File: src/rtl/udma_ctrl_dp_in_rx.sv
// uDMA data-plane RX engine: peripheral beats in, lane-aligned L2 writes out.
// Registered write buffer between the RX handshake and the L2 request port.
module udma_ctrl_dp_in_rx #(
  parameter int ADDR_W     = 19,
  parameter int SIZE_W     = 16,
  parameter int FIFO_DEPTH = 4
) (
  input  logic              clk,
  input  logic              reset_n,
  input  logic              cfg_start,
  input  logic              cfg_stop,
  input  logic              cfg_continuous,
  input  logic [ADDR_W-1:0] cfg_startaddr,
  input  logic [SIZE_W-1:0] cfg_size,
  input  logic              in_valid,
  output logic              in_ready,
  input  logic [31:0]       in_data,
  input  logic [1:0]        in_datasize,
  output logic              l2_req,
  input  logic              l2_gnt,
  output logic [ADDR_W-1:0] l2_addr,
  output logic [31:0]       l2_wdata,
  output logic [3:0]        l2_be,
  output logic              busy,
  output logic [SIZE_W-1:0] bytes_left,
  output logic              eot,
  output logic              err_misalign
);

  localparam int PW = $clog2(FIFO_DEPTH);

  typedef enum logic [1:0] {IDLE, RUN, DRAIN, STOP} state_t;

  state_t            state;
  logic [ADDR_W-1:0] addr_q;
  logic [ADDR_W-1:0] start_q;
  logic [SIZE_W-1:0] size_q;
  logic [PW:0]       wr_ptr;
  logic [PW:0]       rd_ptr;

  logic [ADDR_W-1:0] f_addr [FIFO_DEPTH];
  logic [31:0]       f_data [FIFO_DEPTH];
  logic [3:0]        f_be   [FIFO_DEPTH];

  logic        fifo_empty;
  logic        fifo_full;
  logic        push;
  logic        pop;
  logic        stop_hit;
  logic        misalign;
  logic [2:0]  nb;
  logic [2:0]  take;
  logic [1:0]  lane;
  logic [7:0]  mask;
  logic [7:0]  be_w;
  logic [31:0] wdata;
  logic [PW-1:0] rd_idx;

  assign rd_idx     = rd_ptr[PW-1:0];
  assign fifo_empty = (wr_ptr == rd_ptr);
  assign fifo_full  = (wr_ptr[PW] != rd_ptr[PW]) &&
                      (wr_ptr[PW-1:0] == rd_ptr[PW-1:0]);

  assign stop_hit = cfg_stop && (state != IDLE);
  assign in_ready = (state == RUN) && !fifo_full;
  assign push     = in_valid && in_ready && !cfg_stop;
  assign l2_req   = !fifo_empty;
  assign pop      = l2_req && l2_gnt;
  assign busy     = (state != IDLE);

  assign l2_addr  = fifo_empty ? '0 : f_addr[rd_idx];
  assign l2_wdata = fifo_empty ? '0 : f_data[rd_idx];
  assign l2_be    = fifo_empty ? '0 : f_be[rd_idx];

  always_comb begin
    nb = 3'd4;
    unique case (1'b1)
      (in_datasize == 2'd0): nb = 3'd1;
      (in_datasize == 2'd1): nb = 3'd2;
      default:               nb = 3'd4;
    endcase
    take = nb;
    if ({{(SIZE_W-3){1'b0}}, nb} > bytes_left)
      take = bytes_left[2:0];
    lane     = addr_q[1:0];
    wdata    = in_data << {lane, 3'b000};
    mask     = (8'd1 << take) - 8'd1;
    be_w     = mask << lane;
    misalign = ((in_datasize == 2'd1) && lane[0]) ||
               (in_datasize[1] && (lane != 2'd0));
  end

  // buffer storage carries no reset; outputs are masked while empty
  always_ff @(posedge clk) begin
    if (push) begin
      f_addr[wr_ptr[PW-1:0]] <= {addr_q[ADDR_W-1:2], 2'b00};
      f_data[wr_ptr[PW-1:0]] <= wdata;
      f_be[wr_ptr[PW-1:0]]   <= be_w[3:0];
    end
  end

  always_ff @(posedge clk or negedge reset_n) begin
    if (!reset_n) begin
      state        <= IDLE;
      addr_q       <= '0;
      start_q      <= '0;
      size_q       <= '0;
      wr_ptr       <= '0;
      rd_ptr       <= '0;
      bytes_left   <= '0;
      eot          <= 1'b0;
      err_misalign <= 1'b0;
    end else begin
      eot <= 1'b0;
      if (pop)
        rd_ptr <= rd_ptr + 1'b1;
      // on abort keep only the head, which is already being requested
      if (stop_hit) begin
        if (!fifo_empty)
          wr_ptr <= rd_ptr + 1'b1;
      end else if (push) begin
        wr_ptr <= wr_ptr + 1'b1;
      end
      if (stop_hit) begin
        state      <= STOP;
        bytes_left <= '0;
      end else begin
        unique case (state)
          IDLE: begin
            if (cfg_start && !cfg_stop) begin
              err_misalign <= 1'b0;
              if (cfg_size != '0) begin
                addr_q     <= cfg_startaddr;
                start_q    <= cfg_startaddr;
                size_q     <= cfg_size;
                bytes_left <= cfg_size;
                state      <= RUN;
              end else begin
                eot <= 1'b1;
              end
            end
          end
          RUN: begin
            if (push) begin
              addr_q     <= addr_q + ADDR_W'(take);
              bytes_left <= bytes_left - SIZE_W'(take);
              if (misalign)
                err_misalign <= 1'b1;
              if (bytes_left == SIZE_W'(take))
                state <= DRAIN;
            end
          end
          DRAIN: begin
            if (fifo_empty) begin
              eot <= 1'b1;
              if (cfg_continuous) begin
                addr_q     <= start_q;
                bytes_left <= size_q;
                state      <= RUN;
              end else begin
                state <= IDLE;
              end
            end
          end
          STOP: begin
            if (fifo_empty)
              state <= IDLE;
          end
          default: state <= IDLE;
        endcase
      end
    end
  end

endmodule

File: config.mk
export PLATFORM = asap7
export DESIGN_NAME = udma_ctrl_dp_in_rx
export DESIGN_NICKNAME = d
export VERILOG_FILES = /design/src/rtl/udma_ctrl_dp_in_rx.sv
export SDC_FILE = /design/constraint.sdc
export NUM_CORES = 1
export LEC_CHECK = 0
export BUFFER_PORTS_ARGS = -buffer_cell BUFx2_ASAP7_75t_R
export CORE_MARGIN = 1
export CORE_UTILIZATION = 62
export CORNER = WC
export CTS_BUF_LIST = BUFx4_ASAP7_75t_R
export DETAILED_ROUTE_END_ITERATION = 16
export GPL_TIMING_DRIVEN = 0
export PLACE_DENSITY_LB_ADDON = 0.08
export SLEW_MARGIN = 20
export SYNTH_ARGS = -nofsm -noshare
export SYNTH_HDL_FRONTEND = slang
export SYNTH_SLANG_ARGS = --single-unit
File: constraint.sdc
# times in ps, capacitances in fF
create_clock -name clk -period 690 [get_ports clk]
set_input_delay 103.5 -clock clk [delete_from_list [all_inputs] [get_ports clk]]
set_output_delay 103.5 -clock clk [all_outputs]
set_load 2 [all_outputs]
File: asap7_excerpts/config.mk
# From asap7/config.mk (excerpt)
# A value set with ?= is a default, which the design's own settings replace.
export DONT_USE_CELLS          = *x1p*_ASAP7* *xp*_ASAP7*
export DONT_USE_CELLS          += SDF* ICG*
export IO_PLACER_H             ?= M4
export IO_PLACER_V             ?= M5
export MIN_ROUTING_LAYER       ?= M2
export MIN_CLK_ROUTING_LAYER   ?= M4
export MAX_ROUTING_LAYER       ?= M7
File: asap7_excerpts/tech.lef
# From asap7/lef/asap7_tech_1x_201209.lef (excerpt)
LAYER M2
  TYPE ROUTING ;
  DIRECTION HORIZONTAL ;
  WIDTH 0.018 ;
  PITCH 0.045 0.036 ;
END M2
LAYER M3
  TYPE ROUTING ;
  DIRECTION VERTICAL ;
  PITCH 0.036 ;
  WIDTH 0.018 ;
END M3
LAYER M4
  TYPE ROUTING ;
  DIRECTION HORIZONTAL ;
  PITCH 0.048 ;
  WIDTH 0.024 ;
END M4
LAYER M5
  TYPE ROUTING ;
  DIRECTION VERTICAL ;
  PITCH 0.048 ;
  WIDTH 0.024 ;
END M5
LAYER M6
  TYPE ROUTING ;
  DIRECTION HORIZONTAL ;
  PITCH 0.064 ;
  WIDTH 0.032 ;
END M6
LAYER M7
  TYPE ROUTING ;
  DIRECTION VERTICAL ;
  PITCH 0.064 ;
  WIDTH 0.032 ;
  TYPE ROUTING ;
  DIRECTION VERTICAL ;
END M7
# From asap7/lef/asap7sc7p5t_28_R_1x_220121a.lef (excerpt)
SITE asap7sc7p5t
  CLASS CORE ;
  SIZE 0.054 BY 0.270 ;
END asap7sc7p5t
File: asap7_excerpts/setRC.tcl
# From asap7/setRC.tcl (excerpt)
# Resistance in kohm and capacitance in fF, per um of wire. Final timing uses extracted values instead.
set_layer_rc -layer M2 -resistance 4.62311E-02 -capacitance 1.84542E-01
set_layer_rc -layer M3 -resistance 3.63251E-02 -capacitance 1.53955E-01
set_layer_rc -layer M4 -resistance 2.03083E-02 -capacitance 1.89434E-01
set_layer_rc -layer M5 -resistance 1.93005E-02 -capacitance 1.71593E-01
set_layer_rc -layer M6 -resistance 1.18619E-02 -capacitance 1.76146E-01
set_layer_rc -layer M7 -resistance 1.25311E-02 -capacitance 1.47030E-01
set_wire_rc -signal -resistance 3.23151E-02 -capacitance 1.73323E-01
set_wire_rc -clock -resistance 5.13971E-02 -capacitance 1.44549E-01
File: asap7_excerpts/cells.lib
/* Excerpt of the cell library that the flow read, with its values unchanged. Cells: for some kinds
   of gate, the type with the most total area after synthesis of run 1. It also covers part of the
   worst setup path after synthesis of run 1. Delay tables are given for some arcs of that path. All
   files have the units and conditions of the first. Other cells, attributes and tables are omitted.
   */
/* asap7/lib/NLDM/asap7sc7p5t_AO_RVT_SS_nldm_211120.lib.gz */
library (asap7sc7p5t_AO_RVT_SS_nldm_211120) {
  delay_model : table_lookup;
  capacitive_load_unit (1,ff);
  leakage_power_unit : "1pW";
  time_unit : "1ps";
  voltage_unit : "1V";
  nom_temperature : 100;
  nom_voltage : 0.63;
  operating_conditions (PVT_0P63V_100C) {
    process : 1;
    temperature : 100;
    voltage : 0.63;
  }
  cell (AO21x1_ASAP7_75t_R) {
    area : 0.08748;
    leakage_power () {
      value : 1595.57;
    }
    pin (Y) {
      direction : output;
      function : "(A1 * A2) + (B)";
      max_capacitance : 46.08;
    }
    pin (A1) {
      direction : input;
      capacitance : 0.514506;
    }
    pin (A2) {
      direction : input;
      capacitance : 0.528252;
    }
    pin (B) {
      direction : input;
      capacitance : 0.529141;
    }
  }
}
/* asap7/lib/NLDM/asap7sc7p5t_OA_RVT_SS_nldm_211120.lib.gz */
library (asap7sc7p5t_OA_RVT_SS_nldm_211120) {
  lu_table_template (delay_template_7x7_x1) {
    variable_1 : input_net_transition;
    variable_2 : total_output_net_capacitance;
  }
  cell (OA21x2_ASAP7_75t_R) {
    area : 0.10206;
    leakage_power () {
      value : 2495.68;
    }
    pin (Y) {
      direction : output;
      function : "(A1 * B) + (A2 * B)";
      max_capacitance : 92.16;
      timing () {
        related_pin : "A1";
        timing_sense : positive_unate;
        timing_type : combinational;
        cell_fall (delay_template_7x7_x1) {
          index_1 ("5, 10, 20, 40, 80, 160, 320");
          index_2 ("1.44, 2.88, 5.76, 11.52, 23.04, 46.08, 92.16");
          values ( \
            "36.3496, 41.6444, 50.326, 65.4204, 93.859, 149.856, 261.464", \
            "37.5927, 42.8843, 51.5694, 66.707, 95.1537, 151.156, 262.763", \
            "39.8877, 45.1951, 53.8744, 69.0198, 97.4958, 153.471, 265.095", \
            "44.634, 49.9064, 58.593, 73.675, 102.134, 158.12, 269.721", \
            "52.34, 57.9114, 66.7817, 82.0701, 110.547, 166.51, 277.919", \
            "63.6196, 69.3167, 78.7831, 94.3901, 123.102, 179.091, 290.639", \
            "78.4419, 84.8605, 94.8235, 111.069, 140.155, 196.44, 308.087" \
          );
        }
      }
    }
    pin (A1) {
      direction : input;
      capacitance : 0.513005;
    }
    pin (A2) {
      direction : input;
      capacitance : 0.542924;
    }
    pin (B) {
      direction : input;
      capacitance : 0.531608;
    }
  }
}
/* asap7/lib/NLDM/asap7sc7p5t_SEQ_RVT_SS_nldm_220123.lib */
library (asap7sc7p5t_SEQ_RVT_SS_nldm_220123) {
  cell (DFFHQNx1_ASAP7_75t_R) {
    area : 0.2916;
    leakage_power () {
      value : 3148.24;
    }
    pin (QN) {
      direction : output;
      function : "IQN";
      max_capacitance : 46.08;
    }
    pin (CLK) {
      direction : input;
      capacitance : 0.446638;
    }
    pin (D) {
      direction : input;
      capacitance : 0.524726;
    }
    ff (IQN,IQNN) {
      clocked_on : "CLK";
      next_state : "!D";
    }
  }
}
/* asap7/lib/NLDM/asap7sc7p5t_SIMPLE_RVT_SS_nldm_211120.lib.gz */
library (asap7sc7p5t_SIMPLE_RVT_SS_nldm_211120) {
  lu_table_template (delay_template_7x7_x1) {
    variable_1 : input_net_transition;
    variable_2 : total_output_net_capacitance;
  }
  cell (NAND2x1_ASAP7_75t_R) {
    area : 0.08748;
    leakage_power () {
      value : 1019.9;
    }
    pin (Y) {
      direction : output;
      function : "(!A) + (!B)";
      max_capacitance : 46.08;
    }
    pin (A) {
      direction : input;
      capacitance : 0.924899;
    }
    pin (B) {
      direction : input;
      capacitance : 0.924444;
    }
  }
  cell (NOR2x1_ASAP7_75t_R) {
    area : 0.08748;
    pin (Y) {
      direction : output;
      function : "(!A * !B)";
      max_capacitance : 46.08;
      timing () {
        related_pin : "B";
        timing_sense : negative_unate;
        timing_type : combinational;
        cell_rise (delay_template_7x7_x1) {
          index_1 ("5, 10, 20, 40, 80, 160, 320");
          index_2 ("0.72, 1.44, 2.88, 5.76, 11.52, 23.04, 46.08");
          values ( \
            "12.1889, 16.9342, 26.1668, 44.5129, 81.1016, 154.208, 300.317", \
            "13.4956, 18.2622, 27.5688, 45.9378, 82.7083, 155.675, 301.895", \
            "16.5138, 21.2471, 30.6211, 48.9933, 85.4895, 158.619, 304.702", \
            "20.4932, 26.8619, 36.9603, 55.316, 91.9271, 164.929, 310.919", \
            "25.4163, 33.7926, 47.462, 68.3238, 104.858, 177.894, 323.032", \
            "30.898, 42.3245, 60.5409, 88.2329, 130.883, 203.894, 349.498", \
            "36.5327, 51.5052, 75.9461, 112.316, 169.817, 256.109, 400.973" \
          );
        }
      }
    }
    pin (A) {
      direction : input;
      capacitance : 0.940205;
    }
    pin (B) {
      direction : input;
      capacitance : 0.955654;
    }
  }
  cell (OR4x1_ASAP7_75t_R) {
    area : 0.10206;
    pin (Y) {
      direction : output;
      function : "(A) + (B) + (C) + (D)";
      max_capacitance : 46.08;
      timing () {
        related_pin : "C";
        timing_sense : positive_unate;
        timing_type : combinational;
        cell_fall (delay_template_7x7_x1) {
          index_1 ("5, 10, 20, 40, 80, 160, 320");
          index_2 ("0.72, 1.44, 2.88, 5.76, 11.52, 23.04, 46.08");
          values ( \
            "55.8305, 62.1563, 72.2673, 88.9718, 118.536, 174.891, 286.385", \
            "56.8317, 63.1459, 73.2411, 89.9646, 119.531, 175.885, 287.384", \
            "58.7006, 65.0076, 75.1061, 91.827, 121.428, 177.756, 289.253", \
            "62.1578, 68.4598, 78.5703, 95.2756, 124.853, 181.19, 292.716", \
            "68.5641, 74.97, 85.1382, 101.969, 131.607, 187.915, 299.43", \
            "77.4539, 84.1589, 94.863, 112.248, 142.525, 199.155, 310.546", \
            "92.0786, 99.2649, 110.555, 128.498, 159.276, 216.44, 328.729" \
          );
        }
      }
    }
    pin (A) {
      direction : input;
      capacitance : 0.553988;
    }
    pin (B) {
      direction : input;
      capacitance : 0.50988;
    }
    pin (C) {
      direction : input;
      capacitance : 0.505853;
    }
    pin (D) {
      direction : input;
      capacitance : 0.524946;
    }
  }
}
The excerpt's cells in the synthesized netlist of run 1.
Instances and area: DFFHQNx1 (count 212, area of all instances 61.819 µm²); NAND2x1 (count 238, area of all instances 20.820 µm²); AO21x1 (count 213, area of all instances 18.633 µm²); OA21x2 (count 174, area of all instances 17.758 µm²); NOR2x1 (count 127, area of all instances 11.110 µm²); OR4x1 (count 10, area of all instances 1.021 µm²); other types (41) (count 903, area of all instances 106.157 µm²); all cells (count 1877, area of all instances 237.319 µm²).

Slew, load and delay along the worst setup path after synthesis of run 1. No wires, ideal clock.

Kind: register to register. Clock arrival at the launching flip-flop: 0.0 ps.

Arcs: DFFASRHQNx1 (pins CLK -> QN, edges rise -> rise, input transition 0.0 ps, output load 2.50 fF, arc delay 91.6 ps, arrival at the output 91.6 ps); AND2x2 (pins A -> Y, edges rise -> rise, input transition 56.8 ps, output load 3.49 fF, arc delay 48.2 ps, arrival at the output 139.8 ps); AND5x1 (pins E -> Y, edges rise -> rise, input transition 33.3 ps, output load 3.25 fF, arc delay 80.6 ps, arrival at the output 220.4 ps); NAND3x1 (pins B -> Y, edges rise -> fall, input transition 60.9 ps, output load 2.01 fF, arc delay 29.9 ps, arrival at the output 250.3 ps); OR4x1 (pins D -> Y, edges fall -> fall, input transition 36.0 ps, output load 0.92 fF, arc delay 64.0 ps, arrival at the output 314.3 ps); AND2x2 (pins B -> Y, edges fall -> fall, input transition 24.5 ps, output load 3.04 fF, arc delay 40.5 ps, arrival at the output 354.7 ps); NOR2x1 (pins B -> Y, edges fall -> rise, input transition 23.1 ps, output load 1.90 fF, arc delay 25.2 ps, arrival at the output 379.9 ps); FAx1 (pins CI -> CON, edges rise -> fall, input transition 35.6 ps, output load 2.79 fF, arc delay 48.6 ps, arrival at the output 428.5 ps); MAJx2 (pins B -> Y, edges fall -> fall, input transition 73.9 ps, output load 0.51 fF, arc delay 59.2 ps, arrival at the output 487.8 ps); OR4x1 (pins C -> Y, edges fall -> fall, input transition 16.0 ps, output load 1.40 fF, arc delay 63.9 ps, arrival at the output 551.6 ps); OA21x2 (pins A1 -> Y, edges fall -> fall, input transition 30.4 ps, output load 1.12 fF, arc delay 41.2 ps, arrival at the output 592.8 ps); OAI22x1 (pins A2 -> Y, edges fall -> rise, input transition 16.4 ps, output load 0.53 fF, arc delay 17.4 ps, arrival at the output 610.2 ps).

Data arrival time: 610.2 ps. Required time: 651.0 ps. Path slack: 40.8 ps.

==> run summary, run 1 <==
Outcome -> finished, final reports clean
Die Ht -> 21.6 µm
GP Congestion -> 0.613
Max Fclk -> 1.47 GHz
Clock sinks -> 292
Worst-path cell chain -> BUFx6f -> AND4x2 -> AND4x2 -> NAND3x2 -> OR4x1 -> AND2x2 -> INVx2 -> FAx1 -> BUFx3 -> XOR2x2 -> AND3x1 -> AO221x1 -> AO21x1
Vias in the first global route -> 17.2k
Internal power -> 1640 µW
Routed len/inst -> 2.56 µm
Total die area -> 465 µm²
CP Launch Type -> flip-flop
FF-to-FF path depth -> 13
P_sw -> 1030 µW
Slowest CP cell -> DFFASRHQNx1
# DRC -> 0
Post-synthesis xor/xnor area fraction -> 0.879%
Reg-to-reg endpoint -> addr_q[2]
Synth Instances -> 1877
Core region area -> 379 µm²
Seq/Total Area, Yosys -> 38.8%
Starting DRT DRC Count -> 332
Peak VDD IR -> 2810 µV
CTS Root Cell -> BUFx4
TritonCTS clock tree -> built
Site row count -> 72
Ranking of synthesized cells by area -> DFFHQNx1 (26%), DFFASRHQNx1 (13%), NAND2x1 (8.8%)
Avg Synthesized Cell Area -> 0.126 µm²
Final Setup Violations -> 0
CP dominant cell by count -> AND4x2
M4 WL post-DR -> 842 µm
Crit path required time -> 810 ps
Final period util -> 98.5%
Finished Layout Cells -> 2395
Worst R2R Setup Slack -> 10 ps
Via count -> 18.9k
Final net count -> 2291
Post-layout util -> 71.3%
CP arrival -> 800 ps
Crit path max fanout -> 6
Power after layout -> 2670 µW
Max incr delay on CP -> 89 ps
Synth area leader -> DFFHQNx1
Max-Cap Viols -> 0
Clock share of power -> 11.7%
Beginning of the worst hold path -> cfg_startaddr[8]
Final ANT Viol Nets -> 0
Compound-gate portion of the synthesized area -> 29.4%
RSZ-0062 raised after global routing -> true
Final min period -> 680 ps
Clk slew on worst S/H paths -> 27 ps
Buffers on Ports -> 149
Vias per cell -> 7.87
Chip Width -> 21.6 µm
Worst Hold Path EP -> start_q[8]
Grt ovf -> 0
Synth async-reset ratio -> 27.4%
DR pass1 iterations -> 6
First-pass GRT wire length -> 9210 µm
I/O Pins -> 152
Power share of the combinational group -> 56.2%
Leakage -> 2.92 µW
Worst hold slack -> 12.6 ps
Worst skew pair latency -> 155 ps
Crit path kind -> flip-flop to flip-flop
Reg-to-Reg Start -> bytes_left[4]
Cell variety after synth -> 47
Area growth, synth to finish -> 13.9%
Seq pwr share -> 32.2%
Number of buffers created by CTS -> 51
Total Routing Usage GR -> 15.8%
Switching Fraction -> 38.4%
Initial Utilization -> 62.6%
Power per Cell Area -> 9890 mW/mm²
Final wirelength -> 6140 µm
Deepest clock path buffer count -> 3
CTS H-tree depth -> 2
Clk_skew -> 14.2 ps
Hold depth -> 3
Placed cell count -> 2252
Synthesized area -> 237 µm²
Adder-Cell Fraction of Synth Area -> 0.141%
Layout cell share with drive strength beyond 1 -> 40.2%
Main combinational cell family by area after synthesis -> compound AO/OA/AOI/OAI gates
Worst Tran Pin Value -> 158 ps
Min-Delay Path Class -> input pin to flip-flop
Final Hold Vio Count -> 0
DP HPWL -> 4570 µm
Slew Viols, Final -> 0
Simple-gate share of the synthesized area -> 22.7%
Slew margin rel. -> 50.6%
Yosys reg bits -> 292
Synth warn -> 1
Highest routed layer -> M6
Wire length on M2 -> 1970 µm
M3 wire len -> 3130 µm
Synth Flop Type -> DFFHQNx1
Element type at the critical path end -> flip-flop
Antenna Cells -> 0
Synth top area share -> 26.0%
Largest net degree at the start of global routing -> 38
==> layer usage <==
metal | up-vias | track usage [%]
M3 | 1533 | 34.4
M7 | - | 0
M4 | 202 | 3.80
M2 | 10128 | 34.9
M5 | 2 | 3.74
M6 | 0 | 0
M1 | 6994 | -
==> final cells by class <==
class / count / area, µm²
multi-input combinational: 1265 / 127
clock buffer: 80 / 8.16
buffer: 163 / 12.7
sequential: 292 / 92.1
timing repair buffer: 204 / 15.4
clock inverter: 10 / 0.627
tie: 82 / 3.59
tap: 144 / 4.20
inverter: 155 / 6.85
fill: 2099 / 109
==> how the worst max path moves through the flow <==
stage | endpoint | depth (start not counted) | startpoint | slack (ps)
after floorplan | addr_q[18] | 11 | bytes_left[8] | 41
after CTS | addr_q[2] | 13 | bytes_left[4] | 1
final | addr_q[2] | 13 | bytes_left[4] | 10
after global placement | addr_q[18] | 13 | in_datasize[1] | -33
after detailed placement | addr_q[18] | 13 | in_datasize[1] | -37
after global routing | addr_q[2] | 13 | bytes_left[4] | -0.1
==> cell usage after synthesis (all sizes together) (2+ instances only) <==
cell type	n
NAND2	238
INV	155
DFFASRHQN	80
AND5	6
OR2	16
AND2	91
NOR3	2
OAI21	44
OR3	50
AOI22	2
AOI221	5
BUF	163
OA211	127
OA21	174
AND4	8
XOR2	3
NOR2	127
DFFHQN	212
NAND3	5
AO21	214
AND3	40
OR4	10
AO221	16
AO211	2
AO22	28
AO31	6
XNOR2	10
OR5	7
AO32	9
OAI22	3
AOI21	15
==> power by group through the flow <==
stage	combinational, µW	clock [µW]	sequential [µW]
floorplan	1170	0	854
global placement	1450	0	869
detailed placement	1460	0	871
CTS	1480	310	858
global route	1560	326	869
finish	1500	312	859
==> registers in the layout (all words and copies together) (netlist names) <==
| register | cells |
|---|---|
| addr_q | 19 |
| size_q | 16 |
| wr_ptr | 3 |
| rd_ptr | 3 |
| bytes_left | 16 |
| start_q | 19 |
| err_misalign | 1 |
| eot | 1 |
| f_data | 128 |
| f_be | 16 |
| state | 2 |
| f_addr | 68 |
==> stage by stage <==
stage	setup TNS, ps	area, µm²	worst slack (ps)
floorplan	0	241	40.8
global placement	-64.0	256	-32.5
detailed placement	-73.4	257	-36.5
CTS	0	269	1.02
global route	-0.122	270	-0.122
finish	0	270	10.0
==> cells in the final DEF (no fill, tap or decap), types with 38 or more instances in the layout <==
cell type,n
BUFx2,342
NAND2x1,238
AO21x1,213
DFFHQNx1,212
OA21x2,174
INVx1,151
OA211x2,127
NOR2x1,126
AND2x2,88
DFFASRHQNx1,80
TIEHIx1,80
BUFx4,80
OR3x1,50
OAI21x1,44
AND3x1,38
==> cells by family (layout without fill, tap and decap cells) <==
kind of cell	after synthesis	count (layout)
AOI/OAI and AO/OA	650	650
xor gates and xnor gates	13	13
adders and majority gates	2	2
buffers and inverters	318	612
DFF	292	292
other	2	82
and+or+nand+nor	600	600
==> worst max-delay path, delay by kind of cell (launching register included) <==
family                   cells  cell delay, ps
adder cells (fa/ha/maj)      1              52
flip-flops                   1              89
AND/OR/NAND/NOR              6             295
buffers and inverters        3              98
AO/OA/AOI/OAI                2              61
XOR/XNOR                     1              51
==> repair_timing <==
item,CTS,global route
hold endpoints to repair,117,4
hold buffers,40,4
setup buffers,7,2
setup endpoints to repair,56,57
pin swaps,3,6
resized for setup,15,17
Note: power is estimated with default switching activity, not from simulation.
==> run 2, diff against run 1 <==
- CORE_ASPECT_RATIO: unset -> 0.7
- CORE_UTILIZATION: 62 -> 67
- GPL_TIMING_DRIVEN: 0 -> unset
- clock period: 690 -> 845 ps (I/O delays scaled with it)
==> run 2 against run 1 <==
  * Core utilization grew 1.2 points
  * Hold slack gained 1.2 ps
  * Clock power shrank 22%
  * Die area shrank 6.5%
  * Non-clock buffer count shrank 180
  * First-iteration DRC count grew 48%
  * Critical path depth shrank 6
==> run summary, run 2 (same netlist as run 1, synthesis figures left out) <==
Starting DRT DRC Count -> 490 (+48%)
Site row count -> 58 (-19%)
Max Fclk -> 1.23 GHz
First-pass GRT wire length -> 8050 µm (-13%)
Largest net degree at the start of global routing -> 96 (+150%)
Crit path required time -> 718 ps (-91 ps)
Routed len/inst -> 2.36 µm (-7.9%)
Internal power -> 1290 µW (-21%)
Reg-to-reg endpoint -> addr_q[18]
Core region area -> 352 µm² (-7.2%)
Clock sinks -> 292 (unchanged)
Final period util -> 96.3%
Crit path launch -> rd_ptr[1]
M4 WL post-DR -> 698 µm (-17%)
M3 wire len -> 2330 µm (-25%)
Switching Fraction -> 37.8% (-0.60 points)
Max-Cap Viols -> 0 (unchanged)
Reg-to-Reg Start -> bytes_left[4]
Final min period -> 814 ps
Critical Path End -> l2_addr[11]
Leakage -> 2.68 µW (-8.3%)
Seq pwr share -> 34.5% (+2.3 points)
Commonest non-fill, non-tap cell in the layout -> NAND2x1
Worst skew pair latency -> 147 ps (-9 ps)
Element type at the critical path end -> output port
CTS H-tree depth -> 2 (unchanged)
Post-layout util -> 72.5% (+1.2 points)
Total die area -> 435 µm² (-6.5%)
Slew margin rel. -> 20.9% (-30 points)
FF-to-FF path depth -> 11 (-2)
DP HPWL -> 3470 µm (-24%)
Area growth, synth to finish -> 7.45%
Wire length on M2 -> 1970 µm (-0.46%)
Final ANT Viol Nets -> 0 (unchanged)
CP Launch Type -> flip-flop
Grt ovf -> 0 (unchanged)
Final Hold Vio Count -> 0 (unchanged)
Final net count -> 2109 (-7.9%)
# DRC -> 0 (unchanged)
RSZ-0062 raised after global routing -> false
TritonCTS clock tree -> built
Clk slew on worst S/H paths -> 30 ps (+3 ps)
Initial Utilization -> 67.5% (+4.8 points)
Power per Cell Area -> 8170 mW/mm² (-17%)
Number of buffers created by CTS -> 49 (-3.9%)
Slew Viols, Final -> 0 (unchanged)
Worst Tran Pin Value -> 253 ps (+95.1 ps)
Via count -> 17.6k (-6.4%)
CTS Root Cell -> BUFx4
DR pass1 iterations -> 4 (-2)
Largest register FFs -> 128 (unchanged)
P_sw -> 788 µW (-23%)
Layout cell share with drive strength beyond 1 -> 34.7% (-5.5 points)
Vias in the first global route -> 15.6k (-9.1%)
Clk_skew -> 12.7 ps (-1.47 ps)
Total Routing Usage GR -> 14.1% (-1.7 points)
Crit path max fanout -> 80 (+74)
Crit path kind -> flip-flop to output port
I/O Pins -> 152 (unchanged)
GP Congestion -> 0.570 (-7.0%)
Power share of the combinational group -> 53.8% (-2.4 points)
Peak VDD IR -> 3750 µV (+34%)
Buffers on Ports -> 149 (unchanged)
TNS Setup -> 0 ps (unchanged)
Most frequent cells in the layout -> NAND2x1 (238), AO21x1 (213), DFFHQNx1 (212), OA21x2 (174), BUFx2 (169)
Clock share of power -> 11.7% (about the same)
Outcome -> finished, final reports clean
CP arrival -> 687 ps (-112 ps)
Worst R2R Setup Slack -> 120 ps (+110 ps)
Vias per cell -> 8.09 (+2.7%)
Final Setup Violations -> 0 (unchanged)
Antenna Cells -> 0 (unchanged)
Deepest clock path buffer count -> 3 (unchanged)
Chip Width -> 24.5 µm (+14%)
Final wirelength -> 5150 µm (-16%)
Min-Delay Path Class -> input pin to flip-flop
Die Ht -> 17.7 µm (-18%)
-- run 2: cell types whose count changed in the layout (fill, tap and decap cells not counted), sizes merged --
cell and delta:
BUF -184, INV -1
-- run 2: repair_timing --
item                                    in CTS  in global routing
setup buffers                                0                  0
hold endpoints to repair                     0                  7
resized for setup                            0                  3
hold buffers                                 0                  2
endpoints found under the setup margin       0                 11
-- run 2: power groups by stage --
stage | Combinational, µW | Sequential, µW | Clock (µW)
after floorplan | 957 | 698 | 0
after global placement | 1100 | 727 | 0
after detailed placement | 1110 | 729 | 0
after CTS | 1110 | 718 | 244
after global routing | 1170 | 729 | 257
final | 1120 | 720 | 243
-- run 2: final cells by class --
cell class / instances / area, µm²
Sequential cell: 292 / 92.1
Tap cell: 116 / 3.38
Fill cell: 1872 / 96.8
Timing Repair Buffer: 187 / 14.6
Clock inverter: 9 / 0.525
Clock buffer: 76 / 7.76
Inverter: 155 / 6.91
Tie cell: 82 / 3.59
Multi-Input combinational cell: 1265 / 126
-- run 2: layer usage --
layer	up-vias	share of wire [%]	GRT usage (%)
M5	0	2.9	2.98
M6	0	0	0
M7	-	0	0
M3	1362	45	26.1
M4	193	14	3.86
M1	6628	-	-
M2	9465	38	36.9
-- run 2: critical path, cell delays in order (launching register included) --
cell,delay (ps)
DFFASRHQNx1,94
BUFx5,104
BUFx2,102
BUFx10,61
NAND2x1,17
OA211x2,54
OA21x2,38
BUFx2,34
-- run 2: per-stage QoR --
stage,total power (µW),instances,hold WS (ps),instance area [µm²],setup slack (ps)
after floorplan,1650,1957,76.7,241,186
after global placement,1830,2093,79.8,246,123
after detailed placement,1840,2093,80.4,246,105
after CTS,2080,2178,2.30,254,10.4
after global routing,2160,2182,1.01,255,17.2
final,2080,2182,13.8,255,30.9
-- run 2: worst min-delay path by stage --
stage	from	end	depth (start not counted)
6_report	cfg_size[8]	size_q[8]	2
5_1_grt	cfg_startaddr[7]	start_q[7]	2
4_1_cts	reset_n	size_q[15]	1
3_5_place_dp	f_addr[0][0]	f_addr[0][0]	1
3_3_place_gp	f_addr[1][0]	f_addr[1][0]	1
2_1_floorplan	f_addr[0][16]	f_addr[0][16]	1
==> run 3, diff against run 2 <==
--- a/config.mk
+++ b/config.mk
@@ -11,5 +11,5 @@
 export CORE_UTILIZATION = 67
 export CORNER = WC
-export CTS_BUF_LIST = BUFx4_ASAP7_75t_R
+export CTS_BUF_LIST = BUFx8_ASAP7_75t_R
 export DETAILED_ROUTE_END_ITERATION = 16
 export PLACE_DENSITY_LB_ADDON = 0.08
==> constraint.sdc (replaced) <==
# times in ps, capacitances in fF
create_clock -name clk -period 845 [get_ports clk]
set_input_delay 126.75 -clock clk [delete_from_list [all_inputs] [get_ports clk]]
set_output_delay 126.75 -clock clk [all_outputs]
set_load 5 [all_outputs]
==> run 3 against run 2 <==
  * Clock skew down 4.5 ps
  * Non-clock buffer count down 2
  * Critical endpoint is now in_ready
  * Combinational power up 9%
  * Critical path type unchanged
  * Wire length down 0.27%
==> run summary, run 3 (same netlist as run 1, synthesis figures left out) <==
Deepest clock path buffer count -> 3 (unchanged)
Crit path kind -> flip-flop to output port
Max-Cap Viols -> 0 (unchanged)
# resized after CTS -> 0 (unchanged)
Initial Utilization -> 67.5% (unchanged)
DR pass1 iterations -> 4 (unchanged)
DP HPWL -> 3460 µm (-0.37%)
# DRC -> 0 (unchanged)
Post-CTS Setup Inserts -> 0 (unchanged)
CTS H-tree depth -> 2 (unchanged)
RSZ-0062 raised after global routing -> false
Final ANT Viol Nets -> 0 (unchanged)
Routed len/inst -> 2.38 µm (+0.93%)
Area of the multi-input gates -> 126 µm² (about the same)
I/O Pins -> 152 (unchanged)
Min-Delay Path Class -> input pin to async pin
Power per Cell Area -> 8580 mW/mm² (+5.0%)
Hold-fix buffers, CTS -> 0 (unchanged)
Peak VDD IR -> 4230 µV (+13%)
Crit path required time -> 718 ps (about the same)
Clk slew on worst S/H paths -> 22 ps (-7 ps)
Commonest non-fill, non-tap cell in the layout -> NAND2x1
Grt ovf -> 0 (unchanged)
Number of buffers created by CTS -> 35 (-29%)
CP Launch Type -> flip-flop
Largest net degree at the start of global routing -> 96 (unchanged)
Site row count -> 58 (unchanged)
Setup WS post-layout -> 19.4 ps (-11.5 ps)
Chip Width -> 24.5 µm (unchanged)
Leakage -> 2.68 µW (+0.29%)
FF-to-FF path depth -> 11 (unchanged)
Fill count -> 1839 (-1.8%)
Reg-to-reg endpoint -> addr_q[18]
Die Ht -> 17.7 µm (unchanged)
Largest register FFs -> 128 (unchanged)
Vias per cell -> 8.21 (+1.5%)
Final net count -> 2093 (-0.76%)
Starting DRT DRC Count -> 470 (-4.1%)
Element type at the critical path end -> output port
CTS Root Cell -> BUFx8
Register area -> 92.1 µm² (unchanged)
Slew margin rel. -> 16.1% (-4.8 points)
Area growth, synth to finish -> 7.27%
Layout cell share with drive strength beyond 1 -> 33.0% (-1.6 points)
Vias in the first global route -> 15.5k (-1.0%)
Final Setup Violations -> 0 (unchanged)
First-pass GRT wire length -> 7990 µm (-0.71%)
CP arrival -> 699 ps (+12 ps)
GP Congestion -> 0.568 (-0.44%)
Reg-to-Reg Start -> bytes_left[4]
Crit path max fanout -> 67 (-16%)
TritonCTS clock tree -> built
Via count -> 17.7k (+0.32%)
Final Hold Vio Count -> 0 (unchanged)
Max Fclk -> 1.21 GHz (-1.4%)
Final period util -> 97.7% (+1.4 points)
Total die area -> 435 µm² (unchanged)
Worst R2R Setup Slack -> 129 ps (+9 ps)
Final wirelength -> 5130 µm (-0.27%)
TNS Setup -> 0 ps (unchanged)
Most frequent cells in the layout -> NAND2x1 (238), AO21x1 (213), DFFHQNx1 (212), OA21x2 (174), BUFx2 (167)
Worst skew pair latency -> 116 ps (-31 ps)
Worst hold slack -> 38.4 ps (+24.6 ps)
Clock sinks -> 292 (unchanged)
Clk_skew -> 8.23 ps (-4.46 ps)
Outcome -> finished, final reports clean
Buffers on Ports -> 149 (unchanged)
Antenna Cells -> 0 (unchanged)
Dpl ws -> 105 ps (-0.0580 ps)
Core region area -> 352 µm² (unchanged)
Total Routing Usage GR -> 14.0% (-0.14 points)
Slew Viols, Final -> 0 (unchanged)
Worst Tran Pin Value -> 268 ps (+15.4 ps)
Final min period -> 826 ps (+11.5 ps)
run 3: cell count changes in the layout (fill, tap and decap cells not counted), sizes merged:
cell | previous run | this run
BUF | 263 | 226
INV | 164 | 175
run 3: layout make-up:
cell class,instances,area share (%)
Multi-Input combinational cell,1265,49.5
Inverter,155,2.71
Clock buffer,41,2.82
Sequential cell,292,36.2
Clock inverter,20,0.372
Tap cell,116,1.33
Timing Repair Buffer,185,5.66
Tie cell,82,1.41
run 3: metal layers:
layer	track usage, %	up-vias	routed length [µm]
M1	-	6587	-
M2	36.8	9572	1970
M3	26.2	1371	2330
M4	3.29	174	683
M5	2.65	0	142
M6	0	0	0
M7	0	-	0
run 3: how the worst max path moves through the flow:
stage / start / to / slack [ps] / cells after the start
after global placement: in_datasize[1] / addr_q[18] / 123 / 12
after floorplan: in_datasize[1] / addr_q[18] / 186 / 12
final: state[0] / in_ready / 19 / 5
after detailed placement: in_datasize[1] / addr_q[18] / 105 / 12
after global routing: rd_ptr[1] / l2_wdata[11] / 7 / 6
after CTS: rd_ptr[1] / l2_addr[4] / 36 / 6
run 3: through the flow:
stage               cells  total power, µW  instance area, µm²  utilization, %
floorplan            1957             1750                 241               -
global route         2156             2260                 255            72.4
CTS                  2154             2170                 254            72.3
finish               2156             2180                 255            72.4
global placement     2093             1920                 246            70.0
detailed placement   2093             1930                 246            70.0
run 3: worst max-delay path, stage by stage (launching register included):
cell and delay, ps:
DFFASRHQNx1 160, INVx4 46, BUFx5 110, AND2x2 137, AND2x2 53, BUFx2 42
run 3: report_power, final:
part / switching [µW] / leakage [µW] / internal [µW]
Combinational: 638 / 1.70 / 578
Sequential: 128 / 0.839 / 592
Clock: 113 / 0.144 / 132
